### config.mk
export PLATFORM = ihp-sg13g2
export DESIGN_NAME = alu_byte_ctrl_flat
export DESIGN_NICKNAME = d
export VERILOG_FILES = /design/src/rtl/alu_byte_ctrl_pkg.sv /design/src/rtl/alu_byte_ctrl_if.sv /design/src/rtl/alu_byte_ctrl_ser.sv /design/src/rtl/alu_byte_ctrl.sv /design/src/flat_wrapper.sv
export SDC_FILE = /design/constraint.sdc
export NUM_CORES = 1
export LEC_CHECK = 0
export BUFFER_PORTS_ARGS = -buffer_cell sg13g2_buf_2
export CORE_MARGIN = 20
export CORE_UTILIZATION = 53
export DETAILED_ROUTE_END_ITERATION = 8
export MAX_ROUTING_LAYER = Metal4
export PLACE_DENSITY = 0.83
export SYNTH_ARGS = -nofsm -noshare
export SYNTH_HDL_FRONTEND = slang
export SYNTH_SLANG_ARGS = --single-unit
### constraint.sdc
create_clock -name clk -period 1.7 [get_ports clk]
set_clock_uncertainty 0.1 [all_clocks]
set_input_delay 0.085 -clock clk [delete_from_list [all_inputs] [get_ports clk]]
set_output_delay 0.085 -clock clk [all_outputs]
set_load 0.03 [all_outputs]
### src/rtl/alu_byte_ctrl_pkg.sv
`default_nettype none
// ============================================================================
// Module : alu_byte_ctrl_pkg
// Brief  : Shared types and constants for the ALU byte-stream front-end:
//          FSM state encoding, ALU unit-select codes, STATUS bit layout and
//          the reserved-opcode mask.
// Rev    : 1.0  initial release
// ============================================================================
package alu_byte_ctrl_pkg;

  // Controller FSM states, in frame order
  typedef enum logic [2:0] {
    ST_IDLE = 3'd0,
    ST_RX_A = 3'd1,
    ST_RX_B = 3'd2,
    ST_EXEC = 3'd3,
    ST_WAIT = 3'd4,
    ST_CAPT = 3'd5,
    ST_TX   = 3'd6
  } state_e;

  // ALU unit selected by function code bits [3:2]
  localparam logic [1:0] c_unit_arith = 2'b00;
  localparam logic [1:0] c_unit_logic = 2'b01;
  localparam logic [1:0] c_unit_cmp   = 2'b10;
  localparam logic [1:0] c_unit_shift = 2'b11;

  // STATUS byte = {bad, 3'b0, opc[3:0]}
  localparam int c_status_bad_bit = 7;

  // Opcode bits that must be zero for a good frame
  localparam logic [7:0] c_opc_rsvd_mask = 8'hF0;

endpackage : alu_byte_ctrl_pkg
`default_nettype wire

### src/rtl/alu_byte_ctrl_if.sv
`default_nettype none
// ============================================================================
// Module : alu_byte_ctrl_if
// Brief  : Bundles the RX/TX byte streams and the ALU operand/result ports of
//          the byte front-end. master = controller view, slave = environment
//          (byte source/sink and ALU) view.
// Rev    : 1.0  initial release
// ============================================================================
interface alu_byte_ctrl_if #(
  parameter int WIDTH = 16
) ();

  // Command byte stream (into the controller)
  logic [7:0]         rx_data;
  logic               rx_valid;
  logic               rx_ready;

  // Response byte stream (out of the controller)
  logic [7:0]         tx_data;
  logic               tx_valid;
  logic               tx_ready;

  // ALU operands / function code
  logic [WIDTH-1:0]   alu_a;
  logic [WIDTH-1:0]   alu_b;
  logic [3:0]         alu_fun;

  // ALU unit results and unit-valid flags
  logic [2*WIDTH-1:0] arith_out;
  logic [WIDTH-1:0]   logic_out;
  logic [WIDTH-1:0]   cmp_out;
  logic [WIDTH-1:0]   shift_out;
  logic               arith_flag;
  logic               logic_flag;
  logic               cmp_flag;
  logic               shift_flag;

  modport master (
    input  rx_data, rx_valid,
    output rx_ready,
    output tx_data, tx_valid,
    input  tx_ready,
    output alu_a, alu_b, alu_fun,
    input  arith_out, logic_out, cmp_out, shift_out,
    input  arith_flag, logic_flag, cmp_flag, shift_flag
  );

  modport slave (
    output rx_data, rx_valid,
    input  rx_ready,
    input  tx_data, tx_valid,
    output tx_ready,
    input  alu_a, alu_b, alu_fun,
    output arith_out, logic_out, cmp_out, shift_out,
    output arith_flag, logic_flag, cmp_flag, shift_flag
  );

endinterface : alu_byte_ctrl_if
`default_nettype wire

### src/rtl/alu_byte_ctrl_ser.sv
`default_nettype none
// ============================================================================
// Module : alu_byte_ser
// Brief  : Loads a multi-byte word and emits it MSB-first on a valid/ready
//          byte stream. done is high during the handshake of the last byte.
// Rev    : 1.0  initial release
// ============================================================================
module alu_byte_ser #(
  parameter int NBYTES = 5
) (
  input  wire logic                  clk,
  input  wire logic                  rst_n,
  input  wire logic                  load,
  input  wire logic [8*NBYTES-1:0]   din,
  output logic      [7:0]            tx_data,
  output logic                       tx_valid,
  input  wire logic                  tx_ready,
  output logic                       done
);

  localparam int SW = $clog2(NBYTES + 1);
  localparam logic [SW-1:0] c_last = SW'(NBYTES - 1);

  logic [8*NBYTES-1:0] sh_q, sh_d;
  logic [SW-1:0]       cnt_q, cnt_d;
  logic                valid_q, valid_d;
  logic                w_fire;

  assign w_fire   = valid_q & tx_ready;
  assign tx_data  = sh_q[8*NBYTES-1 -: 8];
  assign tx_valid = valid_q;
  assign done     = w_fire & (cnt_q == c_last);

  // Next-state: load a new word, or shift one byte out per handshake
  always_comb begin
    sh_d    = sh_q;
    cnt_d   = cnt_q;
    valid_d = valid_q;
    if (load) begin
      sh_d    = din;
      cnt_d   = '0;
      valid_d = 1'b1;
    end else if (w_fire) begin
      sh_d = sh_q << 8;
      if (cnt_q == c_last) begin
        cnt_d   = '0;
        valid_d = 1'b0;
      end else begin
        cnt_d = cnt_q + 1'b1;
      end
    end
  end

  // Serializer registers
  always_ff @(posedge clk or negedge rst_n) begin
    if (!rst_n) begin
      sh_q    <= '0;
      cnt_q   <= '0;
      valid_q <= 1'b0;
    end else begin
      sh_q    <= sh_d;
      cnt_q   <= cnt_d;
      valid_q <= valid_d;
    end
  end

endmodule : alu_byte_ser
`default_nettype wire

### src/rtl/alu_byte_ctrl.sv
`default_nettype none
// ============================================================================
// Module : alu_byte_ctrl
// Brief  : Byte-framed command front-end for the ALU. Receives OPC, A, B on
//          the RX stream, drives the ALU, captures the enabled unit's output
//          and returns {STATUS, RESULT} on the TX stream.
// Rev    : 1.0  initial release
// ============================================================================
module alu_byte_ctrl #(
  parameter int WIDTH   = 16,
  parameter int TIMEOUT = 255
) (
  input  wire logic        clk,
  input  wire logic        rst_n,
  alu_byte_ctrl_if.master  bus,
  output logic             busy,
  output logic             err
);

  import alu_byte_ctrl_pkg::*;

  localparam int N  = WIDTH / 8;
  localparam int NB = 2 * N + 1;
  localparam int CW = $clog2(2 * N + 1);
  localparam int TW = $clog2(TIMEOUT + 1);
  localparam logic [CW-1:0] c_last_byte = CW'(N - 1);
  localparam logic [TW-1:0] c_tmo_last  = TW'(TIMEOUT - 1);

  state_e               state_q, state_d;
  logic [CW-1:0]        cnt_q, cnt_d;
  logic [TW-1:0]        tmo_q, tmo_d;
  logic [3:0]           opc_q, opc_d;
  logic                 bad_q, bad_d;
  // Holds all operand bytes except the one arriving on the current edge
  logic [2*WIDTH-9:0]   op_sh_q, op_sh_d;
  logic [WIDTH-1:0]     alu_a_q, alu_a_d;
  logic [WIDTH-1:0]     alu_b_q, alu_b_d;
  logic [3:0]           alu_fun_q, alu_fun_d;
  logic                 rx_ready_q, rx_ready_d;
  logic                 busy_q, busy_d;
  logic                 err_q, err_d;

  logic                 w_accept;
  logic [2*WIDTH-1:0]   w_ops;
  logic                 w_last;
  logic                 w_tmo_hit;
  logic [2*WIDTH-1:0]   w_unit_res;
  logic                 w_unit_flag;
  logic                 w_cap_bad;
  logic [7:0]           w_status;
  logic [2*WIDTH-1:0]   w_result;
  logic                 w_ser_load;
  logic                 w_ser_done;

  assign w_accept  = bus.rx_valid & rx_ready_q;
  assign w_ops     = {op_sh_q, bus.rx_data};
  assign w_last    = (cnt_q == c_last_byte);
  assign w_tmo_hit = (tmo_q == c_tmo_last);

  // Select the enabled unit's result; a missing flag or a bad frame yields zero
  always_comb begin
    w_unit_res  = '0;
    w_unit_flag = 1'b0;
    case (bus.alu_fun[3:2])
      c_unit_arith: begin
        w_unit_res  = bus.arith_out;
        w_unit_flag = bus.arith_flag;
      end
      c_unit_logic: begin
        w_unit_res  = {{WIDTH{1'b0}}, bus.logic_out};
        w_unit_flag = bus.logic_flag;
      end
      c_unit_cmp: begin
        w_unit_res  = {{WIDTH{1'b0}}, bus.cmp_out};
        w_unit_flag = bus.cmp_flag;
      end
      default: begin
        w_unit_res  = {{WIDTH{1'b0}}, bus.shift_out};
        w_unit_flag = bus.shift_flag;
      end
    endcase
    w_cap_bad = bad_q | ~w_unit_flag;
    w_result  = w_cap_bad ? '0 : w_unit_res;
    w_status  = {4'b0000, opc_q};
    w_status[c_status_bad_bit] = w_cap_bad;
  end

  assign w_ser_load = (state_q == ST_CAPT);

  alu_byte_ser #(
    .NBYTES (NB)
  ) u_ser (
    .clk      (clk),
    .rst_n    (rst_n),
    .load     (w_ser_load),
    .din      ({w_status, w_result}),
    .tx_data  (bus.tx_data),
    .tx_valid (bus.tx_valid),
    .tx_ready (bus.tx_ready),
    .done     (w_ser_done)
  );

  // Frame FSM next-state: receive, execute, capture, transmit
  always_comb begin
    state_d   = state_q;
    cnt_d     = cnt_q;
    tmo_d     = tmo_q;
    opc_d     = opc_q;
    bad_d     = bad_q;
    op_sh_d   = op_sh_q;
    alu_a_d   = alu_a_q;
    alu_b_d   = alu_b_q;
    alu_fun_d = alu_fun_q;
    err_d     = 1'b0;
    case (state_q)
      ST_IDLE: begin
        if (w_accept) begin
          opc_d   = bus.rx_data[3:0];
          bad_d   = |(bus.rx_data & c_opc_rsvd_mask);
          cnt_d   = '0;
          tmo_d   = '0;
          state_d = ST_RX_A;
        end
      end
      ST_RX_A, ST_RX_B: begin
        if (w_accept) begin
          op_sh_d = w_ops[2*WIDTH-9:0];
          tmo_d   = '0;
          if (w_last) begin
            cnt_d = '0;
            if (state_q == ST_RX_A) begin
              state_d = ST_RX_B;
            end else if (bad_q) begin
              // Bad frame: skip the ALU, leave its inputs untouched
              state_d = ST_CAPT;
            end else begin
              alu_a_d   = w_ops[2*WIDTH-1:WIDTH];
              alu_b_d   = w_ops[WIDTH-1:0];
              alu_fun_d = opc_q;
              state_d   = ST_EXEC;
            end
          end else begin
            cnt_d = cnt_q + 1'b1;
          end
        end else if (w_tmo_hit) begin
          // Source went quiet mid-frame: drop it silently apart from ERR
          tmo_d   = '0;
          cnt_d   = '0;
          err_d   = 1'b1;
          state_d = ST_IDLE;
        end else begin
          tmo_d = tmo_q + 1'b1;
        end
      end
      ST_EXEC: state_d = ST_WAIT;
      ST_WAIT: state_d = ST_CAPT;
      ST_CAPT: state_d = ST_TX;
      ST_TX: begin
        if (w_ser_done) begin
          state_d = ST_IDLE;
        end
      end
      default: state_d = ST_IDLE;
    endcase
    rx_ready_d = (state_d == ST_IDLE) || (state_d == ST_RX_A) || (state_d == ST_RX_B);
    busy_d     = (state_d != ST_IDLE);
  end

  // Controller registers, including the registered status outputs
  always_ff @(posedge clk or negedge rst_n) begin
    if (!rst_n) begin
      state_q    <= ST_IDLE;
      cnt_q      <= '0;
      tmo_q      <= '0;
      opc_q      <= '0;
      bad_q      <= 1'b0;
      op_sh_q    <= '0;
      alu_a_q    <= '0;
      alu_b_q    <= '0;
      alu_fun_q  <= '0;
      rx_ready_q <= 1'b1;
      busy_q     <= 1'b0;
      err_q      <= 1'b0;
    end else begin
      state_q    <= state_d;
      cnt_q      <= cnt_d;
      tmo_q      <= tmo_d;
      opc_q      <= opc_d;
      bad_q      <= bad_d;
      op_sh_q    <= op_sh_d;
      alu_a_q    <= alu_a_d;
      alu_b_q    <= alu_b_d;
      alu_fun_q  <= alu_fun_d;
      rx_ready_q <= rx_ready_d;
      busy_q     <= busy_d;
      err_q      <= err_d;
    end
  end

  assign bus.rx_ready = rx_ready_q;
  assign bus.alu_a    = alu_a_q;
  assign bus.alu_b    = alu_b_q;
  assign bus.alu_fun  = alu_fun_q;
  assign busy         = busy_q;
  assign err          = err_q;

endmodule : alu_byte_ctrl
`default_nettype wire

### src/flat_wrapper.sv
// flat-port wrapper written by rule: the top's interface ports become plain ports
module alu_byte_ctrl_flat import alu_byte_ctrl_pkg::*;
#(
  parameter int WIDTH   = 16,
  parameter int TIMEOUT = 255
)
  (clk, rst_n, busy, err, bus_rx_data, bus_rx_valid, bus_rx_ready, bus_tx_data, bus_tx_valid, bus_tx_ready, bus_alu_a, bus_alu_b, bus_alu_fun, bus_arith_out, bus_logic_out, bus_cmp_out, bus_shift_out, bus_arith_flag, bus_logic_flag, bus_cmp_flag, bus_shift_flag);
  alu_byte_ctrl_if #(.WIDTH(WIDTH)) bus_i ();
  input  wire logic clk;
  input  wire logic rst_n;
  output logic busy;
  output logic err;
  input wire logic [$bits(bus_i.rx_data)-1:0] bus_rx_data;
  input wire logic [$bits(bus_i.rx_valid)-1:0] bus_rx_valid;
  output wire logic [$bits(bus_i.rx_ready)-1:0] bus_rx_ready;
  output wire logic [$bits(bus_i.tx_data)-1:0] bus_tx_data;
  output wire logic [$bits(bus_i.tx_valid)-1:0] bus_tx_valid;
  input wire logic [$bits(bus_i.tx_ready)-1:0] bus_tx_ready;
  output wire logic [$bits(bus_i.alu_a)-1:0] bus_alu_a;
  output wire logic [$bits(bus_i.alu_b)-1:0] bus_alu_b;
  output wire logic [$bits(bus_i.alu_fun)-1:0] bus_alu_fun;
  input wire logic [$bits(bus_i.arith_out)-1:0] bus_arith_out;
  input wire logic [$bits(bus_i.logic_out)-1:0] bus_logic_out;
  input wire logic [$bits(bus_i.cmp_out)-1:0] bus_cmp_out;
  input wire logic [$bits(bus_i.shift_out)-1:0] bus_shift_out;
  input wire logic [$bits(bus_i.arith_flag)-1:0] bus_arith_flag;
  input wire logic [$bits(bus_i.logic_flag)-1:0] bus_logic_flag;
  input wire logic [$bits(bus_i.cmp_flag)-1:0] bus_cmp_flag;
  input wire logic [$bits(bus_i.shift_flag)-1:0] bus_shift_flag;
  assign bus_i.rx_data = bus_rx_data;
  assign bus_i.rx_valid = bus_rx_valid;
  assign bus_rx_ready = bus_i.rx_ready;
  assign bus_tx_data = bus_i.tx_data;
  assign bus_tx_valid = bus_i.tx_valid;
  assign bus_i.tx_ready = bus_tx_ready;
  assign bus_alu_a = bus_i.alu_a;
  assign bus_alu_b = bus_i.alu_b;
  assign bus_alu_fun = bus_i.alu_fun;
  assign bus_i.arith_out = bus_arith_out;
  assign bus_i.logic_out = bus_logic_out;
  assign bus_i.cmp_out = bus_cmp_out;
  assign bus_i.shift_out = bus_shift_out;
  assign bus_i.arith_flag = bus_arith_flag;
  assign bus_i.logic_flag = bus_logic_flag;
  assign bus_i.cmp_flag = bus_cmp_flag;
  assign bus_i.shift_flag = bus_shift_flag;
  alu_byte_ctrl #(.WIDTH(WIDTH), .TIMEOUT(TIMEOUT)) u_core (.clk(clk), .rst_n(rst_n), .bus(bus_i), .busy(busy), .err(err));
endmodule
### ihp-sg13g2_excerpts/config.mk
# From ihp-sg13g2/config.mk (excerpt)
# The design's config.mk overrides what is set with ?=.
export DONT_USE_CELLS += \
sg13g2_lgcp_1 \
sg13g2_sighold \
sg13g2_slgcp_1 \
sg13g2_dfrbp_2
export IO_PLACER_V ?= Metal2
export IO_PLACER_H ?= Metal3
export MIN_ROUTING_LAYER    ?= Metal2
export MAX_ROUTING_LAYER    ?= Metal5
### ihp-sg13g2_excerpts/tech.lef
# From ihp-sg13g2/lef/sg13g2_tech.lef (excerpt)
LAYER Metal1
  TYPE ROUTING ;
  DIRECTION HORIZONTAL ;
  PITCH 0.42 ;
  WIDTH 0.16 ;
END Metal1
LAYER Metal2
  TYPE ROUTING ;
  DIRECTION VERTICAL ;
  PITCH 0.48 ;
  WIDTH 0.20 ;
END Metal2
LAYER Metal3
  TYPE ROUTING ;
  DIRECTION HORIZONTAL ;
  PITCH 0.42 ;
  WIDTH 0.20 ;
END Metal3
LAYER Metal4
  TYPE ROUTING ;
  DIRECTION VERTICAL ;
  PITCH 0.48 ;
  WIDTH 0.20 ;
END Metal4
LAYER Metal5
  TYPE ROUTING ;
  DIRECTION HORIZONTAL ;
  PITCH 0.42 ;
  WIDTH 0.20 ;
END Metal5
# From ihp-sg13g2/lef/sg13g2_stdcell.lef (excerpt)
SITE CoreSite
  CLASS CORE ;
  SIZE 0.48 BY 3.78 ;
END CoreSite
### ihp-sg13g2_excerpts/setRC.tcl
# From ihp-sg13g2/setRC.tcl (excerpt)
# kohm/um and pF/um, for estimates until the routed wires are extracted.
set_layer_rc -layer Metal2 -resistance 2.53519E-03 -capacitance 1.69121E-04
set_layer_rc -layer Metal3 -resistance 1.54329E-03 -capacitance 1.82832E-04
set_layer_rc -layer Metal4 -resistance 6.31424E-04 -capacitance 1.66454E-04
set_layer_rc -layer Metal5 -resistance 6.84051E-04 -capacitance 8.57431E-05
set_wire_rc -signal -resistance 2.07259E-03 -capacitance 1.73072E-04
set_wire_rc -clock -resistance 2.48603E-03 -capacitance 1.44812E-04
### ihp-sg13g2_excerpts/cells.lib
/* Parts of the Liberty data used for synthesis and timing (excerpt, values as in the source).
   Cells: for some kinds of gate, the type with the most total area after synthesis (run 1). It also
   covers part of the worst setup path after synthesis (run 1). Delay tables are given for some arcs
   of that path, cut to the rows and columns near its slews and loads. Where several tables fit an
   arc's edges, the slowest sets its delay; tables that set no delay on this path are left out. The
   other tables are samples, cut to their first index points. Other cells, attributes and tables are
   omitted. */
/* ihp-sg13g2/lib/sg13g2_stdcell_typ_1p20V_25C.lib */
library (sg13g2_stdcell_typ_1p20V_25C) {
  delay_model : table_lookup;
  capacitive_load_unit (1,pf);
  leakage_power_unit : "1pW";
  time_unit : "1ns";
  voltage_unit : "1V";
  nom_temperature : 25;
  nom_voltage : 1.2;
  operating_conditions (sg13g2_stdcell_typ_1p20V_25C) {
    process : 1;
    temperature : 25;
    voltage : 1.2;
  }
  power_lut_template (POWER_7x7ds1) {
    variable_1 : input_transition_time;
    variable_2 : total_output_net_capacitance;
  }
  lu_table_template (TIMING_DELAY_7x7ds1) {
    variable_1 : input_net_transition;
    variable_2 : total_output_net_capacitance;
  }
  power_lut_template (passive_POWER_7x1ds1) {
    variable_1 : input_transition_time;
  }
  cell (sg13g2_a22oi_1) {
    area : 10.8486;
    cell_leakage_power : 138.865;
    pin (Y) {
      direction : "output";
      function : "!((A1*A2)+(B1*B2))";
      max_capacitance : 0.3;
      timing () {
        related_pin : "B1";
        timing_sense : negative_unate;
        timing_type : combinational;
        when : "(A1 * !A2)";
        cell_rise (TIMING_DELAY_7x7ds1) {
          index_1 ("0.0186, 0.0966");
          index_2 ("0.001, 0.0234");
          values ( \
            "0.0570122, 0.189285", \
            "0.0875936, 0.225227" \
          );
        }
      }
    }
    pin (A1) {
      direction : "input";
      capacitance : 0.00310361;
    }
    pin (A2) {
      direction : "input";
      capacitance : 0.00309569;
    }
    pin (B1) {
      direction : "input";
      capacitance : 0.00303787;
    }
    pin (B2) {
      direction : "input";
      capacitance : 0.00301539;
    }
  }
  cell (sg13g2_and2_1) {
    area : 9.072;
    pin (X) {
      direction : "output";
      function : "(A*B)";
      max_capacitance : 0.3;
      timing () {
        related_pin : "A";
        timing_sense : positive_unate;
        timing_type : combinational;
        cell_rise (TIMING_DELAY_7x7ds1) {
          index_1 ("0.0186, 0.0966");
          index_2 ("0.001, 0.0234");
          values ( \
            "0.0662975, 0.135082", \
            "0.0984872, 0.168245" \
          );
        }
      }
    }
    pin (A) {
      direction : "input";
      capacitance : 0.00254256;
    }
    pin (B) {
      direction : "input";
      capacitance : 0.00253612;
    }
  }
  cell (sg13g2_buf_16) {
    area : 45.36;
    pin (X) {
      direction : "output";
      function : "A";
      max_capacitance : 4.8;
      timing () {
        related_pin : "A";
        timing_sense : positive_unate;
        timing_type : combinational;
        cell_fall (TIMING_DELAY_7x7ds1) {
          index_1 ("0.0186, 0.0966, 0.174");
          index_2 ("0.001, 0.3744");
          values ( \
            "0.0631229, 0.12956", \
            "0.100157, 0.167888", \
            "0.124746, 0.194519" \
          );
        }
      }
    }
    pin (A) {
      direction : "input";
      capacitance : 0.0170499;
    }
  }
  cell (sg13g2_dfrbpq_1) {
    area : 48.9888;
    cell_leakage_power : 510.516;
    pin (Q) {
      direction : "output";
      function : "IQ";
      max_capacitance : 0.3;
      timing () {
        related_pin : "CLK";
        timing_sense : non_unate;
        timing_type : rising_edge;
        cell_fall (TIMING_DELAY_7x7ds1) {
          index_1 ("0.0186, 0.0966");
          index_2 ("0.0234, 0.039, 0.0648, 0.108");
          values ( \
            "0.209118, 0.243731, 0.300859, 0.396453", \
            "0.246853, 0.281603, 0.338701, 0.434144" \
          );
        }
      }
    }
    pin (CLK) {
      direction : "input";
      capacitance : 0.00276968;
      internal_power () {
        rise_power (passive_POWER_7x1ds1) {
          index_1 ("0.0186, 0.0966");
          values ( \
            "0.0110468, 0.0106605" \
          );
        }
      }
    }
    pin (D) {
      direction : "input";
      capacitance : 0.00141962;
    }
    pin (RESET_B) {
      direction : "input";
      capacitance : 0.00508666;
    }
    ff (IQ,IQN) {
      clear : "RESET_B'";
      clocked_on : "CLK";
      next_state : "D";
    }
  }
  cell (sg13g2_mux2_1) {
    area : 18.144;
    cell_leakage_power : 246.339;
    pin (X) {
      direction : "output";
      function : "(!S*A0)+(S*A1)";
      max_capacitance : 0.3;
      internal_power () {
        related_pin : "S";
        rise_power (POWER_7x7ds1) {
          index_1 ("0.0186, 0.0966");
          index_2 ("0.001, 0.0234");
          values ( \
            "0.00907677, 0.00945737", \
            "0.00898543, 0.00934673" \
          );
        }
      }
    }
    pin (A0) {
      direction : "input";
      capacitance : 0.00278055;
    }
    pin (A1) {
      direction : "input";
      capacitance : 0.00288461;
    }
    pin (S) {
      direction : "input";
      capacitance : 0.00505031;
    }
  }
  cell (sg13g2_mux4_1) {
    area : 38.1024;
    pin (X) {
      direction : "output";
      function : "(A0*(!S0*!S1))+(A1*(S0*!S1))+(A2*(!S0*S1))+(A3*(S0*S1))";
      max_capacitance : 0.3;
      timing () {
        related_pin : "S0";
        timing_sense : negative_unate;
        timing_type : combinational;
        when : "(A2 * !A3 * S1)";
        cell_rise (TIMING_DELAY_7x7ds1) {
          index_1 ("0.0186, 0.0966");
          index_2 ("0.001, 0.0234, 0.039");
          values ( \
            "0.175779, 0.256402, 0.301511", \
            "0.21308, 0.294029, 0.338883" \
          );
        }
      }
    }
    pin (A0) {
      direction : "input";
      capacitance : 0.0027824;
    }
    pin (A1) {
      direction : "input";
      capacitance : 0.00275974;
    }
    pin (A2) {
      direction : "input";
      capacitance : 0.00278105;
    }
    pin (A3) {
      direction : "input";
      capacitance : 0.00284281;
    }
    pin (S0) {
      direction : "input";
      capacitance : 0.00824878;
    }
    pin (S1) {
      direction : "input";
      capacitance : 0.00501805;
    }
  }
  cell (sg13g2_nand2_2) {
    area : 10.8864;
    pin (Y) {
      direction : "output";
      function : "!(A*B)";
      max_capacitance : 0.6;
      timing () {
        related_pin : "B";
        timing_sense : negative_unate;
        timing_type : combinational;
        cell_fall (TIMING_DELAY_7x7ds1) {
          index_1 ("0.0186, 0.0966");
          index_2 ("0.001, 0.0468, 0.078");
          values ( \
            "0.0335398, 0.133185, 0.199677", \
            "0.0573555, 0.170153, 0.237361" \
          );
        }
      }
    }
    pin (A) {
      direction : "input";
      capacitance : 0.00559162;
    }
    pin (B) {
      direction : "input";
      capacitance : 0.00571313;
    }
  }
}
* Word-level counts from Yosys, hierarchy flattened *
Cells that the tools add are included.

cells by class
  add/sub/neg operators = 3
  equality and inequality tests = 15
  multiplexer cells = 31
  bitwise operators = 7
  reductions and logical operators = 17

operator list
  cell                                                                    number
  32-bit one-hot mux with 3 select lines                                  1
  40-bit 2-to-1 mux                                                       2
  3-bit 2-to-1 mux                                                        14
  32-bit 2-to-1 mux                                                       1
  8-bit 2-to-1 mux                                                        3
  3-bit one-hot mux with 6 select lines                                   1
  8-bit one-hot mux with 2 select lines                                   1
  3-bit equality test (second input constant)                             4
  3-bit by 1-bit equality test with 1-bit output (second input constant)  3
  3-bit by 2-bit equality test with 1-bit output (second input constant)  3
  8-bit by 1-bit adder with 8-bit output (second input constant)          1
  8-bit equality test (second input constant)                             1
  2-bit AND reduction                                                     4
  3-bit by 1-bit adder with 3-bit output (second input constant)          2
  3-bit zero test                                                         2
  1-bit 2-to-1 mux                                                        6
  3-bit one-hot mux with 2 select lines                                   1
  2-bit nonzero test                                                      3
  5-bit AND reduction                                                     1
  4-bit OR reduction                                                      1
  1-bit bitwise AND                                                       3
  3-bit by 1-bit != test with 1-bit output (second input constant)        1
  1-bit NOT                                                               3
  1-bit one-hot mux with 3 select lines                                   1
  other kinds (9)                                                         10

word-level totals
  bits in registers = 126
  input port bits = 96
  output and inout port bits = 48
  logic and storage cells = 88

* Longest topological paths before layout *
Gate-level depths: netlist (run 1).

  depth in word-level cells = 8
  depth in mapped cells = 9
  depth with buffers taken out = 5

* Cells and area by module *
Synthesis (run 1) repeated with hierarchy kept, for this count alone.

unflattened totals
  cells, all modules = 488
  area, all modules = 11439.7 um^2

modules (own cells, without submodules)
  module         times used  cells an instance  area an instance (um^2)  seq. area each (um^2)
  alu_byte_ctrl  1           317                7484.3                   4017.1
  alu_byte_ser   1           171                3955.4                   2155.5

* Worst setup path before layout (run 1) *
Ideal clock, no wire load.

  path type = register to register
  start = register u_core.alu_fun_q[2] (netlist: u_core.bus.alu_fun[2])
  end = register u_core.u_ser.sh_q[18]
  library setup time = 126 ps
  arrival = 1180 ps
  data required time = 1474 ps
  setup slack = 293 ps
  cell stages (with the launch flop) = 10
  path buffers = 4
  period minus slack after synthesis = 1407 ps
  path through = dfrbpq_1 buf_16 mux4_1 and4_1 buf_8 and2_1 buf_8 buf_16 nand2_2 a22oi_1

between the ends
  cells in the longest elaborated chain, start to end = 6
  elaborated cells on any way between the ends = 9
  classes of those cells = 2 x eq/ne; 4 x mux; 2 x bitwise; 1 x reduce/logical

ends and longest elaborated chain
  what                                         RTL line                 text
  from (decl)                                  alu_byte_ctrl.sv:38      logic [3:0] alu_fun_q, alu_fun_d;
  from (signal assigned)                       alu_byte_ctrl.sv:193     alu_fun_q <= alu_fun_d;
  2-bit equality test (tied with other cells)  alu_byte_ctrl.sv:64      case (bus.alu_fun[3:2])
  1-bit one-hot mux with 3 select lines        alu_byte_ctrl.sv:64
  1-bit NOT                                    alu_byte_ctrl.sv:82      w_cap_bad = bad_q | ~w_unit_flag;
  1-bit bitwise OR                             alu_byte_ctrl.sv:82
  32-bit 2-to-1 mux (*)                        alu_byte_ctrl.sv:83      w_result = w_cap_bad ? '0 : w_unit_res;
  40-bit 2-to-1 mux (*)                        alu_byte_ctrl_ser.sv:39  if (load) begin
  to (signal assigned)                         alu_byte_ctrl_ser.sv:57  sh_q <= '0;
  to (signal assigned)                         alu_byte_ctrl_ser.sv:61  sh_q <= sh_d;
  to (decl)                                    alu_byte_ctrl_ser.sv:24  logic [8*NBYTES-1:0] sh_q, sh_d;

Mark *: on every way between the ends. The rest lies on a longest branch, timed or not.
A chain may end at the register's enable or synchronous reset.

* Final worst setup path (run 1) *
  start = register u_core.state_q[1]
  end = register u_core.alu_b_q[12] (netlist: u_core.bus.alu_b[12])

between the ends
  cells in the longest elaborated chain, start to end = 3
  elaborated cells on any way between the ends = 5
  classes of those cells = 2 x eq/ne; 1 x bitwise; 2 x reduce/logical

ends and longest elaborated chain
  what                                                                                                                     RTL line                                    text
  from (decl)                                                                                                              alu_byte_ctrl.sv:29                         state_e state_q, state_d;
  from (signal assigned)                                                                                                   alu_byte_ctrl.sv:185                        state_q <= state_d;
  3-bit by 2-bit equality test with 1-bit output / 3-bit by 1-bit equality test with 1-bit output (equally long branches)  alu_byte_ctrl.sv:115, alu_byte_ctrl.sv:131
  2-bit OR reduction / 1-bit NOT (equally long branches)                                                                   --
  5-bit AND reduction (no line) (*)                                                                                        --
  to (signal assigned)                                                                                                     alu_byte_ctrl.sv:192                        alu_b_q <= alu_b_d;
  to (decl)                                                                                                                alu_byte_ctrl.sv:37                         logic [WIDTH-1:0] alu_b_q, alu_b_d;

Marked as above.

* Cells and area after synthesis (run 1), for the excerpt's cell types *
cells by type
  cell type         number  area of all instances (um^2)
  dfrbpq_1          126     6172.6
  mux2_1            64      1161.2
  mux4_1            17      647.7
  a22oi_1           36      390.5
  buf_16            6       272.2
  nand2_2           10      108.9
  and2_1            6       54.4
  other types (28)  247     2191.8
  total             512     10999.3

* Slew, load and delay along the worst setup path after synthesis (run 1) *
Ideal clock, no wire load.

start of the path
  path type = register to register
  clock arrival at the launching flip-flop = 0.0000 ns

arcs
  cell type  pins    transitions  slew at the input (ns)  fanout  load capacitance (pF)  cell delay (ns)  arrival at the output (ns)
  dfrbpq_1   CLK->Q  rise->fall   0.0000                  2       0.0468                 0.2519           0.2519
  buf_16     A->X    fall->fall   0.1482                  10      0.0552                 0.1266           0.3785
  mux4_1     S0->X   fall->rise   0.0311                  1       0.0026                 0.1873           0.5658
  and4_1     D->X    rise->rise   0.0337                  1       0.0087                 0.1736           0.7394
  buf_8      A->X    rise->rise   0.0610                  9       0.0257                 0.0862           0.8256
  and2_1     A->X    rise->rise   0.0282                  1       0.0087                 0.0940           0.9195
  buf_8      A->X    rise->rise   0.0490                  7       0.0359                 0.0844           1.0039
  buf_16     A->X    rise->rise   0.0325                  10      0.0595                 0.0743           1.0782
  nand2_2    B->Y    rise->fall   0.0293                  1       0.0029                 0.0410           1.1192
  a22oi_1    B1->Y   fall->rise   0.0222                  1       0.0014                 0.0609           1.1801

at the end point
  arrival = 1.1801 ns
  data required time = 1.4735 ns
  setup slack = 0.2935 ns

==> flow_metrics.tcl, run 1 <==
set metrics [dict create \
    yosysUniqueCellTypes 35 \
    dp_hpwl_um 17700 \
    clock.fmax_mhz 634 \
    grt_pass1_vias 5391 \
    status "finished with violations" \
    ys_ff_latch 126 \
    chipWidth_um 184 \
    cts_tree "done" \
    violations "fanout limit" \
    worstMarginPinSlew_ps 412 \
    rows 37 \
    syn_inst 512 \
    diodes 0 \
    fin_crit_sh_pct 92.9 \
    p_total_mw 14.6 \
    place_congestion 0.699 \
    synth_area_leaders "dfrbpq_1 (56%), mux2_1 (11%), mux4_1 (5.9%)" \
    globalRouteTotalUtil_pct 14.8 \
    synth_compound_area_share_pct 8.61 \
    seq_area_frac_synth_pct 56.1 \
    drive_above_1_share_pct 27.5 \
    ir_drop_v 0.0148 \
    syn_area_um2 11000 \
    slowest_stage "dfrbpq_1" \
    synthSimpleGateAreaFrac_pct 9.37 \
    clkTransAtPathRegs_ps 20 \
    endpoint_kind "register" \
    core_region_area_um2 20100 \
    dieArea_um2 33900 \
    insertion_delay_ps 360 \
    period_minus_slack_ps 1580 \
    crit_buf_inv 4 \
    wl_per_cell_um 34.0 \
    areaGrowthSynthToFinish_pct 34.2 \
    grt.overflow.total 0 \
    required_ps 1830 \
    mostFrequentLayoutCell "buf_2" \
    mostFrequentLayoutCells "buf_2 (150), dfrbpq_1 (125), dlygate4sd3_1 (65), mux2_1 (64), buf_1 (57)" \
    vias 5177 \
    slew_violations 0 \
    drtIter0Drc 363 \
    timing.slew.headroom_pct 83.6 \
    path_cells "buf_1 -> nand2b_1 -> o21ai_1 -> a22oi_1 -> a22oi_1 -> buf_2 -> buf_8 -> buf_8 -> mux2_1" \
    io_buffers 143 \
    grt_pass1_wl_um 40100 \
    crit_family "buffers and inverters" \
    synth_top_flop_cell "dfrbpq_1" \
    yosysTopAreaCell "dfrbpq_1" \
    cts_sinks 126 \
    fin_nets 891 \
    fin_util_pct 73.5 \
    drtPass1Iterations 4 \
    yosys_warnings 1 \
    seq_area_um2 6170 \
    rsz0062_at_grt "no" \
    leakagePower_nw 491 \
    drc_errors 0 \
    fin_tns_setup_ps 0 \
    fp.dieH_um 184 \
    cpPeakStageDelay_ps 230 \
    cts_made_buffers 49 \
    htree_levels 5 \
    cts_root_buf "buf_8" \
    io_pins 144 \
    taps 0 \
    drt-total-wl_um 27000 \
    avgViaCountPerCell 6.51 \
    synth_xor_area_share_pct 1.06 \
    cp_max_fo 8 \
    syn_nets 608 \
    clockBufferDepth 3 \
    start_util_pct 54.8 \
    synth_top_cell_area_share_pct 56.1 \
    syn_area_per_cell_um2 21.5 \
    drtAntennaViolNets 0 \
    fillers 739 \
    cap_viol_max_count 0 \
    path_class "register to register" \
    drv_fanout 1 \
    multiInputGateArea_um2 3900 \
    worstSetupStartpointType "register" \
    holdWs_ps 19.0 \
    synth_comb_area_leader "multiplexers" \
    hp-class "primary input to register" \
    antenna_found_initial 0 \
    grt_max_degree 17 \
    finalHoldViolations 0 \
    finalSetupViolCount 0 \
    synthMuxAreaShare_pct 16.4 \
    arrival_ps 1710 \
    power_density_nw_per_um2 987 \
]
## per-layer routing
layer / track usage [%] / wire (um) / vias to the layer above
Metal1: - / - / 2474
Metal2: 28.7 / 14800 / 2477
Metal3: 14.4 / 10400 / 226
Metal4: 1.18 / 1810 / 0
Metal5: - / 0 / -
## worst paths after layout
| kind | from | to | slack, ps | cells after the start |
|---|---|---|---|---|
| hold reg to reg | u_core.u_ser.sh_q[29] | u_core.u_ser.sh_q[37] | 190 | 2 |
| hold / removal | bus_arith_out[8] | u_core.u_ser.sh_q[8] | 20 | 4 |
| max in group asynchronous | rst_n | u_core.bus.alu_b[15] | 690 | 5 |
| setup / recovery | u_core.state_q[1] | u_core.bus.alu_b[12] | 120 | 9 |
| setup reg to reg | u_core.state_q[1] | u_core.bus.alu_b[12] | 120 | 9 |
| min in group asynchronous | rst_n | u_core.op_sh_q[20] | 370 | 3 |
## worst register-to-register path, stage by stage (launching register included)
cell and delay (ps):
dfrbpq_1 230, buf_1 150, nand2b_1 90, o21ai_1 130, a22oi_1 120, a22oi_1 130, buf_2 130, buf_8 100
buf_8 90, mux2_1 180
## cells in the mapped netlist (2+ instances only)
library cell and count:
a22oi_1 36, o21ai_1 41, buf_16 6, and2_1 6, xnor2_1 2, nor2b_1 5
mux2_1 64, or3_1 3, buf_2 7, nand2_1 37, buf_1 22, nand4_1 6
nand3_1 8, nand3b_1 3, a21o_1 3, mux4_1 17, a21oi_2 2, buf_8 7
dfrbpq_1 126, buf_4 2, a21oi_1 13, nor4_1 2, inv_1 43, nor2_1 15
nand2b_1 7, xor2_1 6, nor3_1 6, nand2_2 10
## through the flow
step	instances	area [um2]	worst slack, ps
after CTS	792	14700	13.0
after global routing	795	14800	49.1
after global placement	676	12100	148
after floorplan	512	11000	293
after detailed placement	676	12100	41.1
final	795	14800	122
## flip-flops by register name (all words and copies together), names as in the netlist
register,count
u_core.bus.alu_fun,4
u_core.op_sh_q,24
u_core.u_ser.cnt_q,3
u_core.cnt_q,3
u_core.err,1
u_core.bus.alu_b,16
u_core.state_q,3
u_core.bus.alu_a,16
u_core.u_ser.tx_valid,1
u_core.opc_q,4
u_core.tmo_q,8
u_core.busy,1
u_core.u_ser.sh_q,40
u_core.bus.rx_ready,1
u_core.bad_q,1
## what timing repair did
action                     4_1_cts  5_1_grt
setup endpoints to repair        0       17
hold buffers                    65        0
hold endpoints to repair        57        0
resized for setup                0        5
setup buffers                    0        3
## cells by family (layout without fill, tap and decap cells)
logic type / after synthesis / count (layout)
buf+inv: 87 / 370
flops: 126 / 126
simple gates: 115 / 115
compound gates: 95 / 95
mux: 81 / 81
xor+xnor: 8 / 8
## where the power goes
part / switching, mW / total, mW / internal, mW
Clock: 1.16 / 3.94 / 2.79
Sequential: 0.634 / 6.53 / 5.89
Combinational: 2.05 / 4.10 / 2.05
Total: 3.84 / 14.6 / 10.7
## cell type report
type	instances	share of cell area, %
Inverter	43	1.59
Timing Repair Buffer	276	19.9
Multi-Input combinational cell	299	26.5
Sequential cell	126	41.8
Clock buffer	49	10.2
Clock inverter	2	0.0738
Power figures use the tool's default switching activity.
==> run 2, diff against run 1 <==
--- a/config.mk
+++ b/config.mk
@@ -10,7 +10,9 @@
 export CORE_UTILIZATION = 53
 export DETAILED_ROUTE_END_ITERATION = 8
 export MAX_ROUTING_LAYER = Metal4
-export PLACE_DENSITY = 0.83
+export PLACE_DENSITY = 0.82
+export REMOVE_ABC_BUFFERS = 1
 export SYNTH_ARGS = -nofsm -noshare
 export SYNTH_HDL_FRONTEND = slang
+export SYNTH_HIERARCHICAL = 1
 export SYNTH_SLANG_ARGS = --single-unit
==> run 2 against run 1 <==
The run still ends with fanout limit unresolved. Critical path type unchanged. Sequential power decreased by 12%. Register-to-register slack improved by 80 ps. Utilization decreased by 4.1 points. Global-route usage decreased by 2.5 points. Highest routed layer unchanged.
==> flow_metrics.tcl, run 2 <==
set metrics [dict create \
    status "finished with violations" \
    violations "fanout limit" \
    cts_made_buffers 49 \
    io_pins 144 \
    insertion_delay_ps 360 \
    areaGrowthSynthToFinish_pct 27.7 \
    start_util_pct 54.4 \
    metal3WireLength_um 8380 \
    synth_compound_area_share_pct 2.85 \
    syn_area_um2 11400 \
    yosysMostFrequentCell "dfrbpq_1" \
    slew_violations 0 \
    required_ps 1830 \
    syn_area_per_cell_um2 23.4 \
    setup_slack_ps 198 \
    clock.fmax_mhz 666 \
    place_congestion 0.618 \
    arrival_ps 1630 \
    grt_pass1_wl_um 34800 \
    max_flop_register "u_core/u_ser/sh_q" \
    mostFrequentLayoutCell "buf_2" \
    synth_area_leaders "dfrbpq_1 (54%), mux2_1 (19%), mux4_1 (5.7%)" \
    yosys-top-cells-count "dfrbpq_1 (126), mux2_1 (117), nor2b_1 (26)" \
    synth_comb_area_leader "multiplexers" \
    worstMarginPinSlew_ps 385 \
    endpoint_kind "register" \
    drt-total-wl_um 23100 \
    synth_top_cell_area_share_pct 54.0 \
    fin_nets 835 \
    cpPeakStageDelay_ps 250 \
    vias 4637 \
    fin_tns_setup_ps 0 \
    cts_root_buf "buf_8" \
    clkTransAtPathRegs_ps 30 \
    grt_max_degree 17 \
    htree_levels 5 \
    cts_sinks 126 \
    dp_hpwl_um 16800 \
    seq_area_frac_synth_pct 54.0 \
    yosysTopAreaCell "dfrbpq_1" \
    drtAntennaViolNets 0 \
    power_density_nw_per_um2 823 \
    synth_top_flop_cell "dfrbpq_1" \
    synthSimpleGateAreaFrac_pct 10.6 \
    synth_xor_area_share_pct 1.02 \
    finalSetupViolCount 0 \
    path_cells "nand2b_2 -> nor4_2 -> nand2_2 -> buf_1 -> mux2_1" \
    wl_metal2_um 14100 \
    dp_slack_ps 260 \
    fp.dieH_um 187 \
    largest_reg_flops 40 \
    drtPass1Iterations 4 \
    reg.largest.list "u_core/u_ser/sh_q x40, u_core/op_sh_q x24" \
    cap_viol_max_count 0 \
    syn_inst 488 \
    wl_metal4_um 635 \
    crit_family "simple AND/OR/NAND/NOR gates" \
    crit_buf_inv 1 \
    ff2ff_setup_slack_ps 200 \
    path_class "register to register" \
    drtIter0Drc 303 \
    worstSetupStartpointType "register" \
    avgViaCountPerCell 6.27 \
    ir_drop_v 0.00654 \
    globalRouteTotalUtil_pct 12.3 \
    yosysUniqueCellTypes 35 \
    grt_pass1_vias 4885 \
    rsz0062_at_grt "no" \
    antenna_found_initial 0 \
    dieArea_um2 34900 \
    core_region_area_um2 21000 \
    grt.overflow.total 0 \
    cp_max_fo 8 \
    finalHoldViolations 0 \
    synthMuxAreaShare_pct 26.1 \
    diodes 0 \
    timing.slew.headroom_pct 84.6 \
    drive_above_1_share_pct 29.5 \
    chipWidth_um 187 \
    drv_fanout 1 \
    period_minus_slack_ps 1500 \
    placed_cells 661 \
    rows 38 \
    clockBufferDepth 3 \
    post-cts-setup-buffer-count 0 \
    fin_crit_sh_pct 88.4 \
    io_buffers 143 \
    yosys_warnings 5 \
    finalNonFillerCells 739 \
    fillers 852 \
    mostFrequentLayoutCells "buf_2 (148), dfrbpq_1 (126), mux2_1 (117), buf_1 (60), buf_8 (33)" \
    cts_tree "done" \
    wl_per_cell_um 31.2 \
    ys_ff_latch 126 \
    leakagePower_nw 541 \
    slowest_stage "nand2_2" \
    drc_errors 0 \
    hp-class "primary input to register" \
    taps 0 \
]
[run 2: changes by cell type after synthesis, moves of 21 or more]
| cell | change |
|---|---|
| o21ai_1 | -22 |
| mux2_1 | +53 |
| inv_1 | -37 |
| a22oi_1 | -33 |
| nor2b_1 | +21 |
[run 2: worst paths after layout]
| kind | depth (start not counted) | from | end |
|---|---|---|---|
| min reg2reg | 2 | u_core/u_ser/sh_q[6] | u_core/u_ser/sh_q[6] |
| max in group asynchronous | 4 | rst_n | u_core/cnt_q[0] |
| min | 5 | bus_arith_out[5] | u_core/u_ser/sh_q[5] |
| max | 5 | u_core/bus.rx_ready | u_core/bus.alu_b[14] |
| max reg2reg | 5 | u_core/bus.rx_ready | u_core/bus.alu_b[14] |
| min in group asynchronous | 3 | rst_n | u_core/u_ser/sh_q[8] |
[run 2: repair_timing]
item / 4_1_cts / 5_1_grt
hold buffers: 27 / 0
gates resized for setup: 0 / 0
endpoints found under the hold margin: 45 / 0
[run 2: through the flow]
stage	utilization (%)	total power, mW	hold slack [ps]	instance area [um2]
finish	69.5	12.0	34.8	14600
detailed placement	60.2	8.06	188	12700
global route	69.5	12.4	39.8	14600
CTS	69.5	12.0	16.9	14600
global placement	60.2	7.96	182	12700
floorplan	-	7.40	82.0	10900
[run 2: per-layer routing]
metal	up-vias	global-route usage [%]	share of wire, %
Metal1	2354	-	-
Metal2	2169	25.1	61
Metal3	114	11.8	36
Metal4	0	0.0650	2.8
Metal5	-	-	0
[run 2: report_power, final]
part / switching, mW / internal, mW
Combinational: 1.07 / 1.32
Sequential: 0.439 / 5.30
Clock: 1.12 / 2.79
Total: 2.63 / 9.40
[run 2: kinds of logic after synthesis]
| kind of cell | after synthesis |
|---|---|
| xor gates and xnor gates | 8 |
| buffers and inverters | 43 |
| DFF | 126 |
| other | 1 |
| AOI/OAI and AO/OA | 33 |
| muxes | 145 |
| and+or+nand+nor | 132 |
[run 2: final cells by class]
class,count,area [um2],area share (%)
Sequential cell,126,6170,42.3
Clock buffer,49,1500,10.3
Tie cell,3,21.8,0.149
Timing Repair Buffer,235,2220,15.2
Multi-Input combinational cell,318,4650,31.8
Inverter,6,32.7,0.224
Clock inverter,2,10.9,0.0745
[run 2: worst reg2reg max path: cells and delay by family, from the launching register on]
| family | cells | stage delay [ps] |
|---|---|---|
| AND/OR/NAND/NOR | 3 | 640 |
| buffers and inverters | 1 | 240 |
| multiplexers | 1 | 210 |
| flip-flops | 1 | 180 |
